File: config.mk
export PLATFORM = asap7
export DESIGN_NAME = pending_event_encoder
export DESIGN_NICKNAME = d
export VERILOG_FILES = /design/src/rtl/pending_event_encoder_pkg.sv /design/src/rtl/sync_edge_detect.sv /design/src/rtl/pending_event_encoder.sv
export SDC_FILE = /design/constraint.sdc
export NUM_CORES = 1
export LEC_CHECK = 0
export ABC_AREA = 1
export BUFFER_PORTS_ARGS = -buffer_cell BUFx2_ASAP7_75t_R
export CAP_MARGIN = 20
export CELL_PAD_IN_SITES_DETAIL_PLACEMENT = 1
export CELL_PAD_IN_SITES_GLOBAL_PLACEMENT = 2
export CORE_MARGIN = 0.5
export CORE_UTILIZATION = 43
export CORNER = TC
export DETAILED_ROUTE_END_ITERATION = 12
export PLACE_DENSITY = 0.95
export SYNTH_ARGS = -nofsm -noshare
export SYNTH_HDL_FRONTEND = slang
export SYNTH_SLANG_ARGS = --single-unit
File: constraint.sdc
# times in ps, capacitances in fF
create_clock -name clk -period 310 [get_ports clk]
set_input_delay 31 -clock clk [delete_from_list [all_inputs] [get_ports clk]]
set_output_delay 31 -clock clk [all_outputs]
set_load 1 [all_outputs]
File: src/rtl/pending_event_encoder_pkg.sv
// Shared constants, FSM state type and the priority-select helper
// for the pending event encoder.
package pending_event_encoder_pkg;

    localparam int NUM_LINES = 8;
    localparam int CODE_W    = 3;

    typedef enum logic {
        IDLE    = 1'b0,
        PRESENT = 1'b1
    } state_e;

    // Return the first set bit of vec found by scanning upward from start,
    // wrapping around. The index arithmetic wraps naturally in CODE_W bits.
    function automatic logic [CODE_W-1:0] sel_from(
        input logic [NUM_LINES-1:0] vec,
        input logic [CODE_W-1:0]    start
    );
        logic [CODE_W-1:0] res;
        logic [CODE_W-1:0] idx;
        logic              found;
        res   = '0;
        idx   = '0;
        found = 1'b0;
        for (int i = 0; i < NUM_LINES; i++) begin
            idx = start + CODE_W'(i);
            if (!found && vec[idx]) begin
                res   = idx;
                found = 1'b1;
            end
        end
        return res;
    endfunction

endpackage

File: src/rtl/sync_edge_detect.sv
// Input synchronizer (SYNC_STAGES deep, 0 = bypass), previous-value
// register and per-line rising-edge detection for all request lines.
module sync_edge_detect
    import pending_event_encoder_pkg::*;
#(
    parameter int SYNC_STAGES = 2
) (
    input  logic                 clk,
    input  logic                 rst_n,
    input  logic [NUM_LINES-1:0] req_i,
    output logic [NUM_LINES-1:0] rise_o
);

    logic [NUM_LINES-1:0] sync;
    logic [NUM_LINES-1:0] prev_q;
    logic [NUM_LINES-1:0] prev_d;

    generate
        if (SYNC_STAGES == 0) begin : g_bypass
            assign sync = req_i;
        end else begin : g_sync
            logic [SYNC_STAGES-1:0][NUM_LINES-1:0] sync_q;
            logic [SYNC_STAGES-1:0][NUM_LINES-1:0] sync_d;

            // Shift the raw request lines through the synchronizer chain.
            always_comb begin
                sync_d[0] = req_i;
                for (int s = 1; s < SYNC_STAGES; s++) begin
                    sync_d[s] = sync_q[s-1];
                end
            end

            // Synchronizer flops.
            always_ff @(posedge clk or negedge rst_n) begin
                if (!rst_n) sync_q <= '0;
                else        sync_q <= sync_d;
            end

            assign sync = sync_q[SYNC_STAGES-1];
        end
    endgenerate

    // prev clears on reset, so a line held high across reset release
    // yields exactly one rise.
    always_comb begin
        prev_d = sync;
    end

    // Previous-value register for edge detection.
    always_ff @(posedge clk or negedge rst_n) begin
        if (!rst_n) prev_q <= '0;
        else        prev_q <= prev_d;
    end

    assign rise_o = sync & ~prev_q;

endmodule

File: src/rtl/pending_event_encoder.sv
// Pending event encoder: latches rising edges of 8 asynchronous request
// lines into a pending register and presents one index at a time over a
// valid/ready handshake. Optional macro ROUND_ROBIN_EN switches the
// selector from fixed lowest-index priority to round-robin.
module pending_event_encoder
    import pending_event_encoder_pkg::*;
#(
    parameter int SYNC_STAGES = 2
) (
    input  logic                 clk,
    input  logic                 rst_n,
    input  logic [NUM_LINES-1:0] req_i,
    output logic [CODE_W-1:0]    code_o,
    output logic                 valid_o,
    input  logic                 ready_i,
    output logic [NUM_LINES-1:0] pending_o,
    output logic                 overflow_o,
    input  logic                 clr_ovf_i
);

    logic [NUM_LINES-1:0] rise;
    logic [NUM_LINES-1:0] clr;
    logic                 accept;
    logic [NUM_LINES-1:0] pending_q, pending_d;
    logic                 ovf_q, ovf_d;
    state_e               state_q, state_d;
    logic [CODE_W-1:0]    code_q, code_d;
    logic [CODE_W-1:0]    sel_start;

    sync_edge_detect #(
        .SYNC_STAGES (SYNC_STAGES)
    ) u_sync (
        .clk    (clk),
        .rst_n  (rst_n),
        .req_i  (req_i),
        .rise_o (rise)
    );

    // Handshake accept and the one-hot clear of the presented line.
    always_comb begin
        accept = (state_q == PRESENT) && ready_i;
        clr    = '0;
        if (accept) clr[code_q] = 1'b1;
    end

    // Pending update; a rise on the line being cleared wins and is not
    // counted as lost. A new loss outranks a same-cycle clear request.
    always_comb begin
        pending_d = (pending_q & ~clr) | rise;
        ovf_d     = (ovf_q & ~clr_ovf_i) | (|(rise & pending_q & ~clr));
    end

`ifdef ROUND_ROBIN_EN
    logic [CODE_W-1:0] ptr_q, ptr_d;

    // Search starts just past the last granted line; pointer moves on accept.
    always_comb begin
        sel_start = ptr_q + CODE_W'(1);
        ptr_d     = accept ? code_q : ptr_q;
    end

    // Round-robin pointer register.
    always_ff @(posedge clk or negedge rst_n) begin
        if (!rst_n) ptr_q <= CODE_W'(NUM_LINES - 1);
        else        ptr_q <= ptr_d;
    end
`else
    // Fixed priority: always search from line 0.
    always_comb begin
        sel_start = '0;
    end
`endif

    // Presentation FSM next-state: code is loaded only on entry to PRESENT.
    always_comb begin
        state_d = state_q;
        code_d  = code_q;
        case (state_q)
            IDLE: begin
                if (pending_q != '0) begin
                    code_d  = sel_from(pending_q, sel_start);
                    state_d = PRESENT;
                end
            end
            PRESENT: begin
                if (ready_i) state_d = IDLE;
            end
            default: state_d = IDLE;
        endcase
    end

    // State, code, pending and overflow registers.
    always_ff @(posedge clk or negedge rst_n) begin
        if (!rst_n) begin
            state_q   <= IDLE;
            code_q    <= '0;
            pending_q <= '0;
            ovf_q     <= 1'b0;
        end else begin
            state_q   <= state_d;
            code_q    <= code_d;
            pending_q <= pending_d;
            ovf_q     <= ovf_d;
        end
    end

    assign code_o     = code_q;
    assign valid_o    = (state_q == PRESENT);
    assign pending_o  = pending_q;
    assign overflow_o = ovf_q;

endmodule

==> results of run 1 <==
-- metal layers --
layer  global-route usage [%]  share of wire, %  up-vias
M4                       1.93               4.9       18
M5                       2.71               3.8        0
M3                       14.9                53       50
M1                          -                 -      556
M2                       15.2                38      828
M6                          0                 0        0
M7                          0                 0        -
-- report_power, final --
part / internal, W / switching, W / total, W / leakage, nW
logic: 0.0000561 / 0.0000795 / 0.000136 / 11.0
clock network: 0.0000326 / 0.0000468 / 0.0000794 / 0.801
registers: 0.000144 / 0.0000282 / 0.000173 / 6.83
total: 0.000233 / 0.000155 / 0.000388 / 18.6
-- cell usage in the layout, fill, tap and decap left out, drive strengths merged --
master / netlist / routed
OA21: 1 / 1
NOR3: 5 / 5
AO22: 5 / 5
DFFASRHQN: 37 / 37
AND2: 6 / 6
OR2: 1 / 1
NAND2: 12 / 12
OAI21: 12 / 12
NAND3: 4 / 4
AOI22: 1 / 1
AO21: 6 / 6
TIEHI: 1 / 37
INV: 34 / 36
AND3: 3 / 3
NOR2: 4 / 4
BUF: 1 / 47
OR3: 6 / 6
-- layout make-up --
class                      count  area [sq um]  share of cell area (%)
tie                           37          1.62                    5.33
inverter                      34          1.75                    5.76
clock buffer                   6         0.569                    1.87
timing repair buffer          41          2.99                    9.85
tap                           54          1.57                    5.19
clock inverter                 2         0.146                   0.480
multi-input combinational     66          7.68                    25.3
sequential                    37          14.0                    46.2
-- worst max-delay path: stages, from the launching register on --
cell and delay, ps:
DFFASRHQNx1 100, INVx4 28, BUFx2 26
-- cells by family (layout without fill, tap and decap cells) --
logic type,count (synthesis),after routing,synth area share (%)
DFF,37,37,59.3
and+or+nand+nor,41,41,20.5
other,1,37,0.185
AOI/OAI and AO/OA,25,25,12.0
buffers and inverters,35,83,8.01
-- stage by stage --
stage / cells / setup slack [ps] / power (W) / hold slack (ps) / util (%)
floorplan: 175 / 100 / 0.000281 / 9.84 / -
global placement: 252 / 90.1 / 0.000307 / 36.4 / 53.1
detailed placement: 252 / 83.0 / 0.000310 / 36.5 / 53.1
CTS: 277 / 70.2 / 0.000391 / 3.85 / 56.7
global route: 277 / 63.4 / 0.000402 / 2.68 / 56.7
finish: 277 / 71.8 / 0.000388 / 3.25 / 56.7
-- final timing paths --
path / slack, ps / cells after the start / end / startpoint
max: 72 / 2 / code_o[2] / code_o[2]
min: 3 / 1 / u_sync.g_sync.sync_d[14] / rst_n
max reg2reg: 77 / 6 / overflow_o / code_o[2]
min reg2reg: 41 / 1 / u_sync.prev_d[0] / u_sync.g_sync.sync_d[8]
max in group asynchronous: 272 / 1 / u_sync.prev_q[2] / rst_n
min in group clk: 7 / 3 / u_sync.g_sync.sync_d[11] / req_i[3]
-- registers in the layout (all words and copies together) (netlist names) --
name,count
pending_o,8
u_sync.g_sync.sync_d,8
u_sync.prev_d,8
u_sync.prev_q,8
code_o,3
overflow_o,1
valid_o,1
==> flow_summary_export.csv, run 1 <==
group,metric,value,unit
finish,fin_area,30.4,sq um
clocking,cts_tree,"built",
yosys,ys_seq_elements,37,
sta,drv_slew,0,
sta,final-hold-violation-count,0,
floorplanning,ios,25,
sta,setup_viol,0,
sta,period_share,76.8,%
floorplanning,die-area,70.8,sq um
routing,wl_m4,18,microns
sta,setup_tns,0,ps
grt,grt_max_degree,38,
clocking,numCtsBuffers,5,
yosys,post-synth-top-count-cell,"DFFASRHQNx1",
grt,grt_pass1_wl,614,microns
floorplanning,placementRows,27,
yosys,avgSynthCellArea,0.170,sq um
finish,diodes,0,
critical_path,critical_path_required,279,ps
power_and_ir_drop,power_leakage,18.6,nW
sta,rsz0062_at_grt,"no",
yosys,yosysSeqAreaShare,59.3,%
grt,gr-total-overflow,0,
placement,port_buffers,24,
placement,dpl_cell_area,28.4,sq um
routing,wl_m3,194,microns
clocking,post_cts_resized,0,
finish,layout.nets,234,
finish,fill_cells,366,
job,drv_cap,0,
min_path,hp-class,"primary input to asynchronous set/reset pin",
grt,track_usage,7.11,%
clocking,cts-root-buf,"BUFx2",
critical_path,path_max_fanout,7,
clocking,insertion_delay,52,ps
sta,fmax,4.20,GHz
yosys,synth-main-ff-cell,"DFFASRHQNx1",
routing,drt_iter0_markers,32,
floorplanning,start_util,44.2,%
critical_path,path_class,"register to primary output",
placement,dp_hpwl,284,microns
routing,vias,1452,
clocking,cts_max_level,2,
floorplanning,die_h,8.42,microns
status,status,"complete, no violations",
clocking,hold_buffers,17,
routing,wirelength,364,microns
sta,max_slew.worst_pin.slew,159,ps
power_and_ir_drop,p_per_area,12800,nW/um^2
yosys,synth_area_leaders,"DFFASRHQNx1, OAI21x1, INVx1",
yosys,yosysTopAreaCell,"DFFASRHQNx1",
clocking,cts.repair_timing.setup_buffer_count,0,
critical_path,end_kind,"primary output",
yosys,synth_cell_types,24,
yosys,synth_commonest_cells,"DFFASRHQNx1, INVx1, OAI21x1",
finish,drive_gt1_share,32.7,%
yosys,synthesis.area,23.6,sq um
routing,wl_m2,137,microns
yosys,syn_inst,139,
yosys,async_flop_share,100,%
grt,grt_pass1_vias,1411,
floorplanning,placeableCoreArea,53.5,sq um
routing,drtPass1Iterations,2,
yosys,synth_top_area_share,59.3,%
routing,via_per_inst,5.24,
routing,final_antenna_net_count,0,
critical_path,start_kind,"register",
routing,remaining_drc_errors,0,
finish,area_growth,28.4,%
floorplanning,chipWidth,8.42,microns
routing,wl_per_cell,1.31,microns
critical_path,cp_data_arrival_time,207,ps
yosys,ys_warn_count,1,
clocking,clock-sinks,37,
placement,gp_congestion,0.519,
sta,min_period,238,ps
clocking,path_clk_slew,35,ps
sta,skew,4.99,ps
power_and_ir_drop,ir_drop,0.00258,V
clocking,clk_path_buf_depth,2,
sta,max_slew_margin,50.2,%
Note: power is estimated with default switching activity, not from simulation.
==> run 2, diff against run 1 <==
--- a/config.mk
+++ b/config.mk
@@ -11,10 +11,10 @@
 export CELL_PAD_IN_SITES_DETAIL_PLACEMENT = 1
 export CELL_PAD_IN_SITES_GLOBAL_PLACEMENT = 2
 export CORE_MARGIN = 0.5
-export CORE_UTILIZATION = 43
+export CORE_UTILIZATION = 36
 export CORNER = TC
 export DETAILED_ROUTE_END_ITERATION = 12
-export PLACE_DENSITY = 0.95
+export PLACE_DENSITY = 0.87
 export SYNTH_ARGS = -nofsm -noshare
 export SYNTH_HDL_FRONTEND = slang
 export SYNTH_SLANG_ARGS = --single-unit
==> constraint.sdc (replaced) <==
# times in ps, capacitances in fF
create_clock -name clk -period 192 [get_ports clk]
set_input_delay 19.2 -clock clk [delete_from_list [all_inputs] [get_ports clk]]
set_output_delay 19.2 -clock clk [all_outputs]
set_load 1 [all_outputs]
==> run 2 against run 1 <==
  * The flow now finishes with violations (negative setup slack)
  * Die area rose by 17%
  * Sequential cell count stayed put
  * Sequential power rose by 47%
  * Non-clock buffer count increased by 47
  * Clock skew decreased by 0.11 ps
  * Setup slack worse by 88 ps
  * Combinational power rose to 2.9 times the previous value
  * First-iteration DRC count grew 3.1%
  * Total power rose by 100%
  * Sequential share of layout area fell by 6.6 points
  * Global-route usage rose by 0.17 points
  * Largest cell class unchanged
  * Largest power group is now combinational logic
  * Highest routed layer unchanged
==> flow_summary_export.csv, run 2 (same netlist as run 1, synthesis figures left out) <==
group,metric,value,unit
finish,layout.nets,281,
floorplanning,placementRows,29,
sta,final-hold-violation-count,0,
clocking,cts_tree,"built",
power_and_ir_drop,power.total,0.000779,W
placement,dp_hpwl,314,microns
grt,use_m4,2.52,%
grt,use_m3,15.8,%
routing,wl_m2,171,microns
critical_path,cp_data_arrival_time,258,ps
critical_path,critical_path_required,242,ps
critical_path,r2r_cells,5,
routing,wl_m4,22,microns
finish,fin_area,35.5,sq um
sta,setup_viol,15,
routing,drtPass1Iterations,2,
routing,wl_per_cell,1.34,microns
critical_path,path_class,"register to register",
sta,max_slew.worst_pin.slew,86.2,ps
critical_path,path_max_fanout,6,
power_and_ir_drop,switching_share,36.8,%
status,violations,"negative setup slack",
critical_path,critical_path.startpoint,"valid_o",
sta,max_slew_margin,73.1,%
clocking,clock-sinks,37,
routing,wirelength,438,microns
clocking,numCtsBuffers,5,
status,status,"finished with violations",
grt,gr-total-overflow,0,
critical_path,crit_buf_inv,2,
finish,multiInputGateArea,7.81,sq um
critical_path,start_kind,"register",
floorplanning,placeableCoreArea,63.0,sq um
placement,gp_congestion,0.516,
clocking,clk_path_buf_depth,2,
critical_path,r2r-start,"valid_o",
sta,min_period,208,ps
clocking,insertion_delay,53,ps
power_and_ir_drop,power_switching,0.000287,W
finish,final_common_cell,"BUFx2",
routing,via_per_inst,5.00,
critical_path,crit_family,"flip-flops",
sta,layout_setup_ws,-16.5,ps
sta,holdWs,8.78,ps
sta,fmax,4.80,GHz
finish,drive_gt1_share,47.4,%
power_and_ir_drop,pwr-share-seq,32.7,%
clocking,cts-root-buf,"BUFx2",
routing,remaining_drc_errors,0,
clocking,cts_max_level,2,
sta,setup_tns,-131,ps
finish,diodes,0,
power_and_ir_drop,clkPwrFrac,16.2,%
placement,dpl_cell_area,30.5,sq um
finish,layout_common_cells,"BUFx2, DFFASRHQNx1, TIEHIx1",
floorplanning,ios,25,
power_and_ir_drop,ir_drop,0.00461,V
sta,rsz0062_at_grt,"yes",
grt,grt.busiest_layer,"M3",
grt,grt_pass1_wl,719,microns
floorplanning,die-area,82.9,sq um
floorplanning,chipWidth,9.10,microns
placement,port_buffers,24,
critical_path,end_kind,"register",
finish,seqCellArea,14.0,sq um
grt,track_usage,7.28,%
floorplanning,start_util,37.5,%
finish,area_growth,49.9,%
routing,final_antenna_net_count,0,
grt,global_route.usage.m2,15.1,%
power_and_ir_drop,power_leakage,27.5,nW
sta,drv_slew,0,
sta,period_share,109,%
sta,skew,4.88,ps
critical_path,slowest_stage,"DFFASRHQNx1",
grt,grt_pass1_vias,1645,
critical_path,cpPeakStageDelay,78,ps
routing,vias,1640,
floorplanning,die_h,9.10,microns
clocking,path_clk_slew,34,ps
job,drv_cap,0,
power_and_ir_drop,comb_power_share,51.1,%
min_path,hp-class,"primary input to asynchronous set/reset pin",
power_and_ir_drop,intPower,0.000493,W
critical_path,worstSetupPathDepth,5,
finish,fill_cells,460,
grt,grt_max_degree,20,
routing,drt_iter0_markers,33,
critical_path,worstPathCellList,"INVx4 -> NAND3x2 -> BUFx3 -> OR3x1 -> AO22x2",
routing,wl_m3,236,microns
power_and_ir_drop,p_per_area,22000,nW/um^2
[run 2: metrics by stage]
stage / utilization [%] / std cells / setup slack, ps
after floorplan: - / 175 / -15.2
after global placement: 48.4 / 277 / -14.8
after detailed placement: 48.4 / 277 / -18.8
after CTS: 55.3 / 322 / -17.0
after global routing: 56.3 / 328 / -22.1
final: 56.3 / 328 / -16.5
[run 2: area by class of cell]
type | count | share of cell area [%]
Tap cell | 58 | 4.77
Sequential cell | 37 | 39.6
Clock buffer | 7 | 1.73
Clock inverter | 1 | 0.206
Multi-Input combinational cell | 66 | 22.0
Timing Repair Buffer | 88 | 21.8
Tie cell | 37 | 4.56
Inverter | 34 | 5.39
[run 2: power groups by stage]
stage                     Sequential [W]  Clock, W  Combinational [W]
after floorplan                 0.000272         0           0.000182
after global placement          0.000265         0           0.000293
after detailed placement        0.000266         0           0.000295
after CTS                       0.000255  0.000128           0.000377
after global routing            0.000257  0.000135           0.000415
final                           0.000255  0.000126           0.000398
[run 2: what timing repair did]
action | in CTS | in global routing
endpoints found under the hold margin | 28 | 0
resized for setup | 29 | 4
setup endpoints to repair | 22 | 23
hold buffers | 29 | 0
pin swaps | 6 | 11
setup buffers | 9 | 7
[run 2: worst min-delay path, cell delays in order]
cell	delay (ps)
BUFx2	13
BUFx2	16
BUFx2	21
BUFx3	27
[run 2: final timing paths]
check | slack, ps | endpoint
worst max register to register | -16 | pending_o[3]
min in group clk | 10 | overflow_o
worst min-delay path | 9 | u_sync.prev_q[6]
max in group asynchronous | 137 | u_sync.prev_d[1]
worst min register to register | 45 | u_sync.prev_d[5]
worst max-delay path | -16 | pending_o[3]
[run 2: metal layers]
layer  part of all wire (%)  up-vias
M1                        -      650
M6                        0        0
M4                      5.0       14
M2                       39      930
M3                       54       46
M5                      1.8        0
M7                        0        -
==> run 3, diff against run 2 <==
--- a/config.mk
+++ b/config.mk
@@ -5,16 +5,16 @@
 export SDC_FILE = /design/constraint.sdc
 export NUM_CORES = 1
 export LEC_CHECK = 0
-export ABC_AREA = 1
+export ABC_AREA = 0
 export BUFFER_PORTS_ARGS = -buffer_cell BUFx2_ASAP7_75t_R
 export CAP_MARGIN = 20
 export CELL_PAD_IN_SITES_DETAIL_PLACEMENT = 1
 export CELL_PAD_IN_SITES_GLOBAL_PLACEMENT = 2
 export CORE_MARGIN = 0.5
-export CORE_UTILIZATION = 36
+export CORE_UTILIZATION = 35
 export CORNER = TC
 export DETAILED_ROUTE_END_ITERATION = 12
-export PLACE_DENSITY = 0.87
+export PLACE_DENSITY = 0.86
 export SYNTH_ARGS = -nofsm -noshare
 export SYNTH_HDL_FRONTEND = slang
 export SYNTH_SLANG_ARGS = --single-unit
==> run 3 against run 2 <==
  * Count of clock-buffer cells in the layout did not move
  * The run still ends with negative setup slack unresolved
  * First-iteration DRC count is 24% lower
  * Fmax is 15% lower
  * Critical path type unchanged
  * Critical path depth is 1 higher
  * Clock skew up 0.47 ps
  * Die area down 7.6%
  * Non-clock buffer count up 8
  * Largest power group unchanged
  * Core utilization increased by 2.0 points
  * Setup slack got worse by 37 ps
==> flow_summary_export.csv, run 3 <==
group,metric,value,unit
status,status,"finished with violations",
status,violations,"negative setup slack",
finish,final_common_cell,"BUFx3",
placement,dp_cells,265,
critical_path,crit_buf_inv,2,
critical_path,cpPeakStageDelay,72,ps
power_and_ir_drop,ir_drop,0.00524,V
critical_path,path_max_fanout,4,
clocking,insertion_delay,53,ps
clocking,cts_tree,"built",
floorplanning,start_util,36.3,%
floorplanning,die-area,76.6,sq um
yosys,synth_top_area_share,66.7,%
min_path,hp-class,"primary input to asynchronous set/reset pin",
routing,remaining_drc_errors,0,
critical_path,cp_data_arrival_time,279,ps
grt,grt_max_degree,38,
routing,drtPass1Iterations,2,
sta,min_period,245,ps
clocking,numCtsBuffers,5,
power_and_ir_drop,power_leakage,25.6,nW
finish,layout.nets,271,
yosys,avgSynthCellArea,0.174,sq um
yosys,synth-main-ff-cell,"DFFASRHQNx1",
sta,setup_viol,14,
clocking,clk_path_buf_depth,2,
critical_path,path_class,"register to register",
placement,gp_congestion,0.539,
floorplanning,ios,25,
critical_path,end_kind,"register",
clocking,cts-root-buf,"BUFx2",
sta,drv_slew,0,
sta,holdWs,5.13,ps
placement,port_buffers,24,
routing,wl_per_cell,1.55,microns
sta,skew,5.35,ps
sta,max_slew_margin,48.6,%
yosys,synthesis.area,21.0,sq um
grt,gr-total-overflow,0,
critical_path,worstPathCellList,"BUFx3 -> BUFx6f -> AND5x1 -> OR4x1 -> AND4x2 -> NAND3x2",
sta,rsz0062_at_grt,"yes",
grt,grt_pass1_vias,1712,
sta,max_slew.worst_pin.slew,164,ps
yosys,yosysTopAreaCell,"DFFASRHQNx1",
routing,via_per_inst,5.29,
finish,layout_common_cells,"BUFx3, BUFx2, DFFASRHQNx1, TIEHIx1, INVx1",
yosys,post-synth-top-count-cell,"DFFASRHQNx1",
floorplanning,placeableCoreArea,58.0,sq um
routing,wirelength,490,microns
grt,grt_pass1_wl,773,microns
critical_path,crit_family,"simple AND/OR/NAND/NOR gates",
job,drv_cap,0,
grt,track_usage,8.20,%
clocking,cts_max_level,2,
yosys,ys_seq_elements,37,
critical_path,slowest_stage,"DFFASRHQNx1",
sta,layout_setup_ws,-53.1,ps
placement,dp_hpwl,335,microns
sta,final-hold-violation-count,0,
routing,vias,1673,
yosys,async_flop_share,100,%
sta,period_share,128,%
power_and_ir_drop,power.total,0.000841,W
floorplanning,die_h,8.75,microns
floorplanning,chipWidth,8.75,microns
floorplanning,placementRows,28,
power_and_ir_drop,p_per_area,24900,nW/um^2
finish,fin_area,33.8,sq um
clocking,clock-sinks,37,
routing,final_antenna_net_count,0,
critical_path,critical_path_required,226,ps
yosys,syn_inst,121,
placement,dpl_cell_area,28.5,sq um
yosys,synth_commonest_cells,"DFFASRHQNx1, INVx1, OAI22x1, OR4x1, AND4x1",
yosys,synth_area_leaders,"DFFASRHQNx1, INVx1, OAI22x1",
routing,drt_iter0_markers,25,
finish,drive_gt1_share,48.1,%
finish,area_growth,60.5,%
finish,final_cells,316,
clocking,path_clk_slew,35,ps
critical_path,start_kind,"register",
yosys,yosysSeqAreaShare,66.7,%
yosys,synth_cell_types,20,
yosys,ys_warn_count,1,
finish,diodes,0,
sta,fmax,4.08,GHz
## run 3: worst paths after layout
| path | slack, ps | to | start | cells after the start |
|---|---|---|---|---|
| min in group clk | 8 | overflow_o | clr_ovf_i | 4 |
| worst min register to register | 42 | u_sync.prev_d[1] | u_sync.g_sync.sync_d[9] | 1 |
| worst min-delay path | 5 | u_sync.prev_d[5] | rst_n | 2 |
| worst max-delay path | -53 | overflow_o | code_o[1] | 6 |
| max in group asynchronous | 149 | overflow_o | rst_n | 2 |
| worst max register to register | -53 | overflow_o | code_o[1] | 6 |
## run 3: worst register-to-register path, delay by kind of cell, from the launching register on
kind	cells	stage delay, ps
and+or+nand+nor	4	105
buffers and inverters	2	50
DFF	1	72
## run 3: area by class of cell
| type | instances | area, sq um |
|---|---|---|
| tap | 56 | 1.63 |
| clock inverter | 1 | 0.0875 |
| sequential | 37 | 14.0 |
| fill | 423 | 24.2 |
| clock buffer | 7 | 0.773 |
| timing repair buffer | 96 | 8.28 |
| inverter | 36 | 1.76 |
| multi-input combinational | 46 | 5.58 |
| tie | 37 | 1.62 |
## run 3: what timing repair did
action                                  in CTS  in global routing
hold endpoints to repair                    46                  0
resized for setup                           19                 11
setup buffers                               12                 10
endpoints found under the setup margin      14                 21
pin swaps                                    4                 11
hold buffers                                26                  0
## run 3: per-layer routing
layer / wire length (microns) / GRT usage (%) / vias to the layer above
M6: 0 / 0 / 0
M5: 10 / 2.25 / 0
M4: 30 / 2.37 / 16
M7: 0 / 0 / -
M3: 286 / 19.1 / 83
M1: - / - / 635
M2: 163 / 15.8 / 939
## run 3: report_power, final
group / switching, W / internal [W]
clock network: 0.0000777 / 0.0000725
registers: 0.0000428 / 0.000247
logic: 0.000162 / 0.000239
## run 3: per-stage QoR
| step | TNS, ps | util [%] | setup WS [ps] |
|---|---|---|---|
| detailed placement | -78.0 | 49.2 | -51.0 |
| global placement | -60.9 | 49.2 | -44.7 |
| floorplan | -47.6 | - | -47.6 |
| global route | -428 | 58.2 | -57.1 |
| finish | -344 | 58.2 | -53.1 |
| CTS | -174 | 56.3 | -52.3 |
## run 3: cells by family after synthesis
logic type | share of synthesized area (%)
AOI/OAI and AO/OA | 11.4
other | 0.208
and+or+nand+nor | 13.4
buffers and inverters | 8.39
DFF | 66.7
